<file path="src/rtl/calc_arbiter.sv">
// calc_arbiter: round-robin arbiter/sequencer sharing one 2-bit add/multiply
// unit and its seven-segment decoder between two requesters.
//
// Ports:
//   clk, rst           clock (rising edge), asynchronous active-high reset
//   req0/a0/b0/op0     requester 0: level request, operands, op (1=add, 0=mul)
//   req1/a1/b1/op1     requester 1: level request, operands, op (1=add, 0=mul)
//   gnt0, gnt1         registered one-cycle grant, high during COMPUTE only
//   busy               high while in COMPUTE or HOLD
//   owner              requester whose result is displayed
//   result             latched 4-bit result (zero-extended)
//   salida             segments {g,f,e,d,c,b,a}, active high, decoded from result
module calc_arbiter #(
    parameter int HOLD_CYCLES = 25_000_000,
    parameter int CNT_W       = 25
) (
    input  logic       clk,
    input  logic       rst,
    input  logic       req0,
    input  logic [1:0] a0,
    input  logic [1:0] b0,
    input  logic       op0,
    input  logic       req1,
    input  logic [1:0] a1,
    input  logic [1:0] b1,
    input  logic       op1,
    output logic       gnt0,
    output logic       gnt1,
    output logic       busy,
    output logic       owner,
    output logic [3:0] result,
    output logic [6:0] salida
);

    typedef enum logic [1:0] {
        IDLE    = 2'd0,
        COMPUTE = 2'd1,
        HOLD    = 2'd2
    } state_t;

    localparam logic [CNT_W-1:0] HOLD_LAST = CNT_W'(HOLD_CYCLES - 1);

    function automatic logic [6:0] dec4a7(input logic [3:0] v);
        logic [6:0] s;
        case (v)
            4'h0:    s = 7'h3F;
            4'h1:    s = 7'h06;
            4'h2:    s = 7'h5B;
            4'h3:    s = 7'h4F;
            4'h4:    s = 7'h66;
            4'h5:    s = 7'h6D;
            4'h6:    s = 7'h7D;
            4'h7:    s = 7'h07;
            4'h8:    s = 7'h7F;
            4'h9:    s = 7'h6F;
            4'hA:    s = 7'h77;
            4'hB:    s = 7'h7C;
            4'hC:    s = 7'h39;
            4'hD:    s = 7'h5E;
            4'hE:    s = 7'h79;
            default: s = 7'h71;
        endcase
        return s;
    endfunction

    state_t           state_q, state_d;
    logic [CNT_W-1:0] cnt_q, cnt_d;
    logic             last_q, last_d;
    logic             owner_q, owner_d;
    logic [1:0]       a_q, a_d;
    logic [1:0]       b_q, b_d;
    logic             op_q, op_d;
    logic [3:0]       result_q, result_d;
    logic             gnt0_q, gnt0_d;
    logic             gnt1_q, gnt1_d;
    logic             busy_q, busy_d;

    logic             sel_valid;
    logic             sel;
    logic [3:0]       sum_w;
    logic [3:0]       prod_w;

    // On a tie the requester that was not served last wins.
    assign sel_valid = req0 | req1;
    assign sel       = (req0 & req1) ? ~last_q : req1;

    assign sum_w  = {2'b00, a_q} + {2'b00, b_q};
    assign prod_w = {2'b00, a_q} * {2'b00, b_q};

    always_ff @(posedge clk or posedge rst) begin
        if (rst) begin
            state_q  <= IDLE;
            cnt_q    <= '0;
            last_q   <= 1'b1;
            owner_q  <= 1'b0;
            a_q      <= 2'b00;
            b_q      <= 2'b00;
            op_q     <= 1'b0;
            result_q <= 4'h0;
            gnt0_q   <= 1'b0;
            gnt1_q   <= 1'b0;
            busy_q   <= 1'b0;
        end else begin
            state_q  <= state_d;
            cnt_q    <= cnt_d;
            last_q   <= last_d;
            owner_q  <= owner_d;
            a_q      <= a_d;
            b_q      <= b_d;
            op_q     <= op_d;
            result_q <= result_d;
            gnt0_q   <= gnt0_d;
            gnt1_q   <= gnt1_d;
            busy_q   <= busy_d;
        end
    end

    always_comb begin
        state_d = state_q;
        cnt_d   = cnt_q;
        case (state_q)
            IDLE: begin
                if (sel_valid) begin
                    state_d = COMPUTE;
                end
            end
            COMPUTE: begin
                state_d = HOLD;
                cnt_d   = '0;
            end
            HOLD: begin
                if (cnt_q == HOLD_LAST) begin
                    state_d = IDLE;
                end else begin
                    cnt_d = cnt_q + CNT_W'(1);
                end
            end
            default: begin
                state_d = IDLE;
            end
        endcase
    end

    always_comb begin
        last_d   = last_q;
        owner_d  = owner_q;
        a_d      = a_q;
        b_d      = b_q;
        op_d     = op_q;
        result_d = result_q;
        if (state_q == IDLE && sel_valid) begin
            owner_d = sel;
            last_d  = sel;
            a_d     = sel ? a1 : a0;
            b_d     = sel ? b1 : b0;
            op_d    = sel ? op1 : op0;
        end
        if (state_q == COMPUTE) begin
            result_d = op_q ? sum_w : prod_w;
        end
        // Grants and busy are registered from the next state so they
        // line up exactly with the COMPUTE / HOLD cycles.
        gnt0_d = (state_d == COMPUTE) && !owner_d;
        gnt1_d = (state_d == COMPUTE) && owner_d;
        busy_d = (state_d != IDLE);
    end

    assign gnt0   = gnt0_q;
    assign gnt1   = gnt1_q;
    assign busy   = busy_q;
    assign owner  = owner_q;
    assign result = result_q;
    assign salida = dec4a7(result_q);

endmodule

</file>
<file path="config.mk">
export PLATFORM = asap7
export DESIGN_NAME = calc_arbiter
export DESIGN_NICKNAME = d
export VERILOG_FILES = /design/src/rtl/calc_arbiter.sv
export SDC_FILE = /design/constraint.sdc
export NUM_CORES = 1
export LEC_CHECK = 0
export BUFFER_PORTS_ARGS = -buffer_cell BUFx4_ASAP7_75t_R
export CAP_MARGIN = 25
export CELL_PAD_IN_SITES_DETAIL_PLACEMENT = 1
export CELL_PAD_IN_SITES_GLOBAL_PLACEMENT = 2
export CORE_AREA = 1 1 10.4 10.6
export CORNER = BC
export DETAILED_ROUTE_END_ITERATION = 8
export DIE_AREA = 0 0 11.4 11.6
export GPL_ROUTABILITY_DRIVEN = 1
export HOLD_SLACK_MARGIN = 2.0
export PLACE_DENSITY_LB_ADDON = 0.1
export SETUP_SLACK_MARGIN = 5.0
export SKIP_CTS_REPAIR_TIMING = 1
export SYNTH_ARGS = -nofsm -noshare
export SYNTH_HDL_FRONTEND = slang
export SYNTH_SLANG_ARGS = --single-unit
</file>
<file path="constraint.sdc">
# times in ps, capacitances in fF
create_clock -name clk -period 370 [get_ports clk]
set_input_delay 37 -clock clk [delete_from_list [all_inputs] [get_ports clk]]
set_output_delay 37 -clock clk [all_outputs]
set_load 0.5 [all_outputs]
</file>
# After elaboration in Yosys (flattened, before gate mapping)
# Memory sizes are Yosys's and may differ from the RTL's.
# Index checks and enable logic that the tools add are counted.
# W data, S select, Z words.
[op_classes]
n_addsub = 2
multipliers = 1
div = 0
n_lt_le_gt_ge = 0
n_eq_ne = 5
n_shift = 0
muxes = 11
bitwise = 3
reduce_logical = 8
[op_table]
columns = ["cell", "count"]
rows = [
  ["$pmux W25 S2", 1],
  ["$add A25 B1 Y25 const B", 1],
  ["$eq A25 B25 Y1 const B", 1],
  ["$mux W25", 1],
  ["$mux W2", 4],
  ["$pmux W2 S3", 1],
  ["$eq A2 B1 Y1 const B", 2],
  ["$mul A2 B2 Y4", 1],
  ["$mux W4", 1],
  ["$reduce_bool A2 Y1", 2],
  ["$add A2 B2 Y3", 1],
  ["$logic_and A1 B1 Y1", 3],
  ["$mux W1", 3],
  ["$eq A2 B2 Y1 const B", 1],
  ["$logic_not A2 Y1", 1],
  ["$ne A2 B2 Y1 const B", 1],
  ["$reduce_and A2 Y1", 1],
  ["$and A1 B1 Y1", 1],
  ["$logic_not A1 Y1", 1],
  ["$not A1 Y1", 1],
  ["$or A1 B1 Y1", 1],
]
[totals]
ff_bits = 41
latchBits = 0
mem_bits_rw = 0
mem_bits_ro = 112
inputBits = 14
output_inout_bits = 15
wordCells = 42
n_memories = 1
[memory_table]
columns = ["memory", "depth", "word_bits", "rd", "rd_clocked_by_memory_dff", "write_ports", "line", "text"]
rows = [
  ["(no name shown)", 16, 7, 1, 0, 0, "45", "case (v)"],
]

# Depth between registers and ports, before layout
# Gate-level depths: netlist of run 1.
[depth]
word_depth = 5
mapped_depth = 9

# Worst setup path after synthesis of run 1
# OpenSTA, ideal clock, no wires.
[synth_timing]
path_kind = "register to register"
from = "register cnt_q[0]"
to = "register cnt_q[21]"
setup_ps = 15.3
t_arrival_ps = 224.6
required_ps = 354.7
slack_ps = 130.1
path_stages_with_launch = 8
period_less_slack_ps = 239.9
cell_sequence = "DFFASRHQNx1 -> OR3x2 -> OR3x2 -> OR5x1 -> BUFx6f -> OR4x1 -> OR3x1 -> OAI21x1"
[synth_via]
elab_chain_cells = 3
word_cells_on_any_way = 6
[synth_rtl]
columns = ["item", "line", "text"]
rows = [
  ["start: declaration", "67", "logic [CNT_W-1:0] cnt_q, cnt_d;"],
  ["start signal: assignment", "105", "cnt_q <= cnt_d;"],
  ["$add A25 B1 Y25 or $eq A25 B25 Y1 (tied branches)", "135, 132", ""],
  ["$mux W25 or $ne A2 B2 Y1 (tied branches)", "n/a", ""],
  ["$pmux W25 S2 or $reduce_and A2 Y1 (tied branches)", "n/a", ""],
]
# Parallel ways exist; a longest one is shown, timed or not. The select of a mux whose other input is x is not followed.
# A chain may end at the register's enable or synchronous reset.

# Final worst setup path of run 1
[layout_timing]
from = "register cnt_q[0]"
to = "register cnt_q[11]"
# Same word-level chain as after synthesis.

==> impl_metrics.py, run 1 <==
metrics = {
    "worst_setup_path": {
        "critical_path_at_ps": 305,
        "critical_path.top_delay_family": "simple AND/OR/NAND/NOR gates",
        "crit_path_cell_trace": "OR4x1, OR3x1, OR3x1, OA21x2, OA211x2, OR3x1",
        "worst_setup_path_end_kind": "flop",
        "endpoint": "cnt_q[11]$_DFFE_PP0P_",
        "worstPathRequired_ps": 408,
        "worst-path-stages": 6,
        "crit_path_start": "cnt_q[0]$_DFFE_PP0P_",
        "worst-r2r-setup-slack_ps": 102,
        "reg2reg_from": "cnt_q[0]$_DFFE_PP0P_",
        "timing.critical_path.slowest_stage_cell": "DFFASRHQNx1",
        "worst_path_most_repeated_cell": "OR3x1",
        "critical_path_class": "reg2reg",
        "timing.critical_path.slowest_cell_delay_ps": 56,
        "worstPathBufferInverterCount": 0,
        "critical_path_peak_fanout": 27,
        "worst-r2r-cell-count": 6,
        "timing.rr.end": "cnt_q[11]$_DFFE_PP0P_",
        "cp-start-kind": "flop",
    },
    "final_layout": {
        "finish.utilization_pct": 48.9,
        "layout_stage_area_growth_over_the_synthesis_result_pct": 16.4,
        "stdcell_area_sq_um": 43.2,
        "fillCellCount": 632,
        "antenna-diode-count": 0,
        "drive_above_1_share_pct": 27.5,
        "stdcell_count": 408,
        "num-nets-final": 352,
    },
    "status": {
        "outcome": "completed",
    },
    "timing": {
        "setup_slack_ps": 102,
        "fin_crit_sh_pct": 72.3,
        "final-setup-viol-count": 0,
        "final_hold_violation_count": 0,
        "totalNegativeSetupSlack_ps": 0,
        "rsz_0062_raised_after_global_routing": "false",
        "fin_crit_ps": 268,
        "max_clock_freq_mhz": 3740,
        "slew_viol_final": 0,
        "maxSlewHeadroom_pct": 50.8,
        "worst_hold_check_slack_ps": 14.5,
        "worst_slew_pin_slew_ps": 157,
        "finClkSkew_ps": 3.69,
    },
    "power_and_ir_drop": {
        "worst_ir_drop_vdd_mv": 4.74,
        "power.density_mw_per_mm2": 17500,
        "leakagePower_nw": 20.8,
        "finalPower_mw": 0.754,
    },
    "clock_network": {
        "cts_max_path_buffers": 2,
        "clock-sinks": 41,
        "tritoncts": "done",
        "clk_pin_slew_ps": 29,
        "clock_tree.htree_level_count": 2,
        "clockRootBuffer": "BUFx2",
        "insertion_delay_ps": 40,
        "cts_inserted_buffers": 5,
    },
    "logic_synthesis": {
        "netlist_top_cells_area": "DFFASRHQNx1 42%, AO21x1 7.3%, INVx1 4.8%",
        "synth.top_cell.area_share_pct": 41.9,
        "most_used_dff_post_synth": "DFFASRHQNx1",
        "synth.largest_area_cell": "DFFASRHQNx1",
        "avgSynthCellArea_sq_um": 0.134,
        "yosys_synthesis_warning_count": 1,
        "synthesis.area_sq_um": 37.1,
        "async_flop_share_pct": 100,
        "synth_sequential_area_ratio_pct": 41.9,
        "postSynthCellCount": 276,
        "synth_cell_type_count": 39,
        "synthesized_flop_and_latch_total": 41,
        "synthTopCellsByCount": "41 x DFFASRHQNx1, 41 x INVx1, 31 x AO21x1",
    },
    "die": {
        "die_width_um": 11.4,
        "boundaryPins": 29,
        "die_outline_area_sq_um": 132,
        "die_h_um": 11.6,
        "initial_utilization_pct": 42.0,
        "placementRows": 35,
        "floorplan.core_area_sq_um": 88.3,
    },
    "placed_design": {
        "place_congestion": 0.543,
        "io_buffers": 28,
        "place_inst": 400,
        "pre_cts_slack_ps": 108,
        "detailedPlacementHpwl_um": 548,
        "placed_cell_area_sq_um": 42.5,
    },
    "grt": {
        "grt_first_pass_wirelength_um": 1210,
        "grt_usage_pct": 6.94,
        "grt_pass1_vias": 2579,
        "gr-total-overflow": 0,
        "grt_max_degree": 28,
    },
    "detailed_routing": {
        "detail_route.wl_per_cell_um": 1.81,
        "drtAntennaViolNets": 0,
        "via_per_inst": 6.67,
        "drt_pre_antenna_iters": 3,
        "detail_route.wirelength_um": 739,
        "routed-via-count": 2721,
        "drt-initial-drc-count": 73,
        "drc_viols": 0,
    },
    "hold_path": {
        "hold_path_class": "in2reg",
    },
    "flow_run": {
        "timing.max_cap.violations": 0,
    },
}
how the worst min path moves through the flow:
stage	start	to	slack (ps)	cells past startpoint
final	b0[0]	b_q[0]$_DFFE_PP0P_	14	2
after global routing	b0[0]	b_q[0]$_DFFE_PP0P_	12	2
after CTS	b0[0]	b_q[0]$_DFFE_PP0P_	14	2
after detailed placement	cnt_q[21]$_DFFE_PP0P_	cnt_q[21]$_DFFE_PP0P_	41	1
after global placement	cnt_q[21]$_DFFE_PP0P_	cnt_q[21]$_DFFE_PP0P_	40	1
after floorplan	cnt_q[21]$_DFFE_PP0P_	cnt_q[21]$_DFFE_PP0P_	38	1
state kept, by name, indices dropped and copies added (netlist names):
signal and flops:
cnt_q 25, result 4, a_q 2, b_q 2, state_q 2, busy 1
gnt0 1, gnt1 1, last_q 1, op_q 1, owner 1
cells by family after synthesis:
family / after synthesis / share of synthesized area, %
AND/OR/NAND/NOR: 92 / 23.4
AO/OA/AOI/OAI: 81 / 24.2
other: 1 / 0.118
flip-flops: 41 / 41.9
adder cells (fa/ha/maj): 2 / 0.904
buffers and inverters: 57 / 8.64
XOR/XNOR: 2 / 0.864
where the power goes:
group	total [mW]	switching [mW]	internal (mW)
registers	0.230	0.0530	0.177
clock network	0.0911	0.0572	0.0339
logic	0.433	0.212	0.221
total	0.754	0.322	0.432
cell usage in the layout, fill, tap and decap left out, drive strengths merged, types with 7 or more instances in the layout:
cell,Yosys,final
AND3,11,11
OR2,11,11
TIEHI,1,41
OA211,7,7
OAI21,9,9
INV,42,44
AOI21,7,7
NAND2,9,9
DFFASRHQN,41,41
BUF,15,35
OR3,20,20
AO21,31,31
OR4,14,14
OA21,14,14
NOR2,11,11
area by class of cell:
cell class | instances | area [sq um] | area share (%)
sequential | 41 | 15.5 | 36.0
clock buffer | 6 | 0.539 | 1.25
clock inverter | 2 | 0.160 | 0.371
timing repair buffer | 29 | 2.95 | 6.82
multi-input combinational | 177 | 18.3 | 42.4
tie | 41 | 1.79 | 4.15
tap | 70 | 2.04 | 4.73
inverter | 42 | 1.85 | 4.29
metal layers:
layer | vias up | wire (um) | global-route usage (%)
M7 | - | 0 | 0
M6 | 0 | 0 | 0
M5 | 0 | 22 | 2.09
M4 | 25 | 43 | 1.42
M3 | 108 | 368 | 14.2
M2 | 1542 | 306 | 16.1
M1 | 1046 | - | -
Note: power is estimated with default switching activity, not from simulation.
==> run 2, diff against run 1 <==
Settings changed: CORE_AREA 1 1 10.4 10.6 to 1 1 10.8 11, DIE_AREA 0 0 11.4 11.6 to 0 0 11.8 12.
Clock period 370 ps to 259 ps, I/O delays scaled along.
==> run 2 against run 1 <==
Final area grew 6.5%. Routed wire length grew 8.1%. Critical path depth grew 1. Register-to-register slack lost 90 ps. Non-clock buffer count grew 28.
==> impl_metrics.py, run 2 (synthesis gave the netlist of run 1 again) <==
metrics = {
    "status": {
        "outcome": "completed",
    },
    "final_layout": {
        "largest_register_ff_count": 25,
        "stdcell_count": 438,
        "multiInputGateArea_sq_um": 18.3,
        "regArea_sq_um": 15.5,
        "register_with_the_most_flip_flops": "cnt_q",
        "drive_above_1_share_pct": 33.1,
        "num-nets-final": 380,
        "antenna-diode-count": 0,
        "final_cell_mix": "41 x INVx1, 41 x DFFASRHQNx1, 41 x TIEHIx1",
        "fillCellCount": 672,
        "layout_stage_area_growth_over_the_synthesis_result_pct": 23.9,
    },
    "placed_design": {
        "io_buffers": 28,
        "place_congestion": 0.567,
        "detailedPlacementHpwl_um": 592,
        "place_inst": 413,
    },
    "die": {
        "floorplan.core_area_sq_um": 95.0,
        "boundaryPins": 29,
        "placementRows": 36,
        "initial_utilization_pct": 39.1,
        "die_h_um": 12,
        "die_width_um": 11.8,
        "die_outline_area_sq_um": 142,
    },
    "timing": {
        "fin_crit_ps": 247,
        "finClkSkew_ps": 4.02,
        "fin_crit_sh_pct": 95.3,
        "totalNegativeSetupSlack_ps": 0,
        "final-setup-viol-count": 0,
        "final_hold_violation_count": 0,
        "maxSlewHeadroom_pct": 66.5,
        "max_clock_freq_mhz": 4050,
        "worst_slew_pin_slew_ps": 107,
        "rsz_0062_raised_after_global_routing": "false",
        "slew_viol_final": 0,
    },
    "detailed_routing": {
        "drt-initial-drc-count": 59,
        "detail_route.wl_per_cell_um": 1.82,
        "drt_pre_antenna_iters": 2,
        "drtAntennaViolNets": 0,
        "drc_viols": 0,
        "detail_route.wirelength_um": 799,
        "routed-via-count": 2835,
        "via_per_inst": 6.47,
    },
    "clock_network": {
        "clock-sinks": 41,
        "insertion_delay_ps": 41,
        "tritoncts": "done",
        "cts_max_path_buffers": 2,
        "cts_inserted_buffers": 5,
        "clock_tree.htree_level_count": 2,
        "clockRootBuffer": "BUFx2",
        "clk_pin_slew_ps": 30,
    },
    "worst_setup_path": {
        "worst_setup_path_end_kind": "flop",
        "critical_path_class": "reg2reg",
        "worst-r2r-cell-count": 7,
        "critical_path_at_ps": 274,
        "endpoint": "cnt_q[17]$_DFFE_PP0P_",
        "crit_path_start": "cnt_q[2]$_DFFE_PP0P_",
        "worst-r2r-setup-slack_ps": 12,
        "worstPathRequired_ps": 287,
        "timing.rr.end": "cnt_q[17]$_DFFE_PP0P_",
        "cp-start-kind": "flop",
        "critical_path_peak_fanout": 14,
        "reg2reg_from": "cnt_q[2]$_DFFE_PP0P_",
    },
    "grt": {
        "grt_usage_pct": 6.94,
        "grt_pass1_vias": 2642,
        "grt_first_pass_wirelength_um": 1290,
        "gr-total-overflow": 0,
        "grt_max_degree": 20,
    },
    "power_and_ir_drop": {
        "leakagePower_nw": 23.6,
        "power.density_mw_per_mm2": 26100,
        "worst_ir_drop_vdd_mv": 7.48,
    },
    "flow_run": {
        "timing.max_cap.violations": 0,
    },
    "hold_path": {
        "hold_path_class": "in2reg",
    },
}
[run 2: changes by cell type in the layout (fill, tap and decap cells not counted)]
cell	before	now
BUFx3	1	17
BUFx2	5	13
BUFx6f	0	4
BUFx12	0	1
INVx3	1	0
INVx4	1	0
INVx5	0	1
[run 2: worst min path at each step]
stage / from / to / slack (ps) / depth (start not counted)
after global routing: op1 / op_q$_DFFE_PP0P_ / 2 / 2
final: op1 / op_q$_DFFE_PP0P_ / 6 / 2
after detailed placement: cnt_q[21]$_DFFE_PP0P_ / cnt_q[21]$_DFFE_PP0P_ / 40 / 1
after floorplan: a0[0] / a_q[0]$_DFFE_PP0P_ / 32 / 1
after CTS: b0[0] / b_q[0]$_DFFE_PP0P_ / 2 / 2
after global placement: cnt_q[21]$_DFFE_PP0P_ / cnt_q[21]$_DFFE_PP0P_ / 40 / 1
[run 2: power by group]
part / total (mW) / internal [mW] / switching (mW)
Sequential: 0.311 / 0.252 / 0.0588
Clock: 0.159 / 0.0734 / 0.0851
Combinational: 0.729 / 0.390 / 0.338
Total: 1.20 / 0.716 / 0.482
[run 2: per-layer routing]
metal  global-route usage [%]  wire length, um  up-vias
M4                       1.77               46       25
M3                       12.6              377      115
M2                       17.7              349     1594
M1                          -                -     1101
M7                          0                0        -
M6                          0                0        0
M5                       2.23               26        0
[run 2: cell type report]
| class | instances | area share, % |
|---|---|---|
| tie | 41 | 3.90 |
| inverter | 42 | 4.03 |
| sequential | 41 | 33.8 |
| tap | 72 | 4.57 |
| multi-input combinational | 177 | 39.8 |
| clock buffer | 7 | 1.68 |
| timing repair buffer | 57 | 12.0 |
| clock inverter | 1 | 0.222 |
[run 2: metrics by stage]
stage / setup slack [ps] / hold WS (ps) / cell area [sq um] / total power, mW / util, %
after global routing: 6.01 / 2.37 / 46.0 / 1.25 / 48.4
after CTS: 9.51 / 2.13 / 44.4 / 1.13 / 46.8
final: 12.2 / 5.65 / 46.0 / 1.20 / 48.4
after detailed placement: 13.3 / 40.2 / 43.6 / 0.975 / 45.9
after floorplan: 19.1 / 32.4 / 38.9 / 0.841 / -
after global placement: 16.5 / 39.8 / 43.6 / 0.972 / 45.9
[run 2: worst max-delay path: stages (launching register included)]
cell	delay [ps]
DFFASRHQNx1	53
OR4x1	38
OR3x1	32
OR3x1	27
OA21x2	31
BUFx3	23
AOI21x1	9
OA21x2	17
==> run 3, diff against run 2 <==
Settings changed: RECOVER_POWER set to 50.
==> run 3 against run 2 <==
Global-route usage unchanged. Register-to-register slack about the same. Hold slack unchanged.
==> impl_metrics.py, run 3 (synthesis gave the netlist of run 1 again) <==
metrics = {
    "worst_setup_path": {
        "crit_path_cell_trace": "OR4x1, OR3x1, OR3x1, OA21x2, BUFx3, AOI21x1, OA21x2",
        "timing.critical_path.slowest_cell_delay_ps": 53,
        "critical_path_class": "reg2reg",
        "timing.critical_path.slowest_stage_cell": "DFFASRHQNx1",
        "cp-start-kind": "flop",
        "worst_setup_path_end_kind": "flop",
        "worstPathRequired_ps": 287,
        "critical_path_at_ps": 274,
        "critical_path_peak_fanout": 14,
    },
    "die": {
        "initial_utilization_pct": 39.1,
        "placementRows": 36,
        "die_h_um": 12,
        "floorplan.core_area_sq_um": 95.0,
        "die_outline_area_sq_um": 142,
        "die_width_um": 11.8,
        "boundaryPins": 29,
    },
    "placed_design": {
        "detailedPlacementHpwl_um": 592,
        "io_buffers": 28,
        "pre_cts_slack_ps": 13.3,
        "place_congestion": 0.567,
    },
    "detailed_routing": {
        "routed-via-count": 2832,
        "drc_viols": 0,
        "drt_pre_antenna_iters": 2,
        "detail_route.wirelength_um": 798,
        "detail_route.wl_per_cell_um": 1.82,
        "via_per_inst": 6.47,
        "drtAntennaViolNets": 0,
        "drt-initial-drc-count": 59,
    },
    "power_and_ir_drop": {
        "leakagePower_nw": 23.5,
        "power.density_mw_per_mm2": 26100,
        "worst_ir_drop_vdd_mv": 7.48,
    },
    "clock_network": {
        "cts_inserted_buffers": 5,
        "tritoncts": "done",
        "cts_max_path_buffers": 2,
        "clock_tree.htree_level_count": 2,
        "insertion_delay_ps": 41,
        "clk_pin_slew_ps": 30,
        "clockRootBuffer": "BUFx2",
        "clock-sinks": 41,
    },
    "grt": {
        "gr-total-overflow": 0,
        "grt_max_degree": 20,
        "grt_usage_pct": 6.94,
        "grt_first_pass_wirelength_um": 1290,
        "grt_pass1_vias": 2642,
    },
    "hold_path": {
        "hold_path_class": "in2reg",
    },
    "timing": {
        "maxSlewHeadroom_pct": 68.3,
        "worst_slew_pin_slew_ps": 101,
        "max_clock_freq_mhz": 4050,
        "slew_viol_final": 0,
        "final-setup-viol-count": 0,
        "totalNegativeSetupSlack_ps": 0,
        "rsz_0062_raised_after_global_routing": "false",
        "final_hold_violation_count": 0,
        "setup_slack_ps": 12.0,
        "fin_crit_sh_pct": 95.3,
        "fin_crit_ps": 247,
        "finClkSkew_ps": 4.10,
    },
    "final_layout": {
        "num-nets-final": 380,
        "largest_register_ff_count": 25,
        "final_cell_mix": "41 x INVx1, 41 x DFFASRHQNx1, 41 x TIEHIx1",
        "register_with_the_most_flip_flops": "cnt_q",
        "drive_above_1_share_pct": 33.1,
        "antenna-diode-count": 0,
        "layout_stage_area_growth_over_the_synthesis_result_pct": 23.7,
    },
    "status": {
        "outcome": "completed",
    },
    "flow_run": {
        "timing.max_cap.violations": 0,
    },
}
-- run 3: cell types whose count changed in the layout (fill, tap and decap cells not counted) --
cell and delta:
BUFx6f -1, BUFx2 +2, BUFx3 -1
-- run 3: metrics by stage --
step	util [%]	hold WS [ps]	instance area, sq um	std cells	power (mW)
5_1_grt	48.3	2.37	45.9	438	1.25
3_5_place_dp	45.9	40.2	43.6	413	0.975
4_1_cts	46.8	2.13	44.4	421	1.13
6_report	48.3	5.65	45.9	438	1.20
3_3_place_gp	45.9	39.8	43.6	413	0.972
2_1_floorplan	-	32.4	38.9	316	0.841
-- run 3: per-layer routing --
layer,share of wire [%],wire (um),global-route usage (%),up-vias
M1,-,-,-,1101
M2,44,348,17.7,1591
M3,47,377,12.6,115
M4,5.8,46,1.77,25
M5,3.3,26,2.23,0
M6,0,0,0,0
M7,0,0,0,-
-- run 3: worst max-delay path, delay by kind of cell (launching register included) --
family | cells | cell delay, ps
and+or+nand+nor | 3 | 98
AOI/OAI and AO/OA | 3 | 57
DFF | 1 | 53
buffers and inverters | 1 | 23
-- run 3: worst paths after layout --
path / slack [ps] / depth (start not counted) / endpoint / from
max: 12 / 7 / cnt_q[17]$_DFFE_PP0P_ / cnt_q[2]$_DFFE_PP0P_
min: 6 / 2 / op_q$_DFFE_PP0P_ / op1
max reg2reg: 12 / 7 / cnt_q[17]$_DFFE_PP0P_ / cnt_q[2]$_DFFE_PP0P_
min reg2reg: 41 / 1 / cnt_q[21]$_DFFE_PP0P_ / cnt_q[21]$_DFFE_PP0P_
max in group asynchronous: 170 / 3 / last_q$_DFFE_PP1P_ / rst
min in group asynchronous: 8 / 2 / cnt_q[12]$_DFFE_PP0P_ / rst
-- run 3: layout make-up --
type | instances | area (sq um)
Fill cell | 670 | 49.1
Multi-Input combinational cell | 177 | 18.3
Sequential cell | 41 | 15.5
Timing Repair Buffer | 57 | 5.42
Tap cell | 72 | 2.10
Inverter | 42 | 1.85
Tie cell | 41 | 1.79
Clock buffer | 7 | 0.773
Clock inverter | 1 | 0.102
-- run 3: report_power, final --
group	leakage, nW	internal [mW]	switching, mW
Sequential	4.32	0.252	0.0588
Combinational	18.5	0.390	0.338
Clock	0.680	0.0734	0.0850
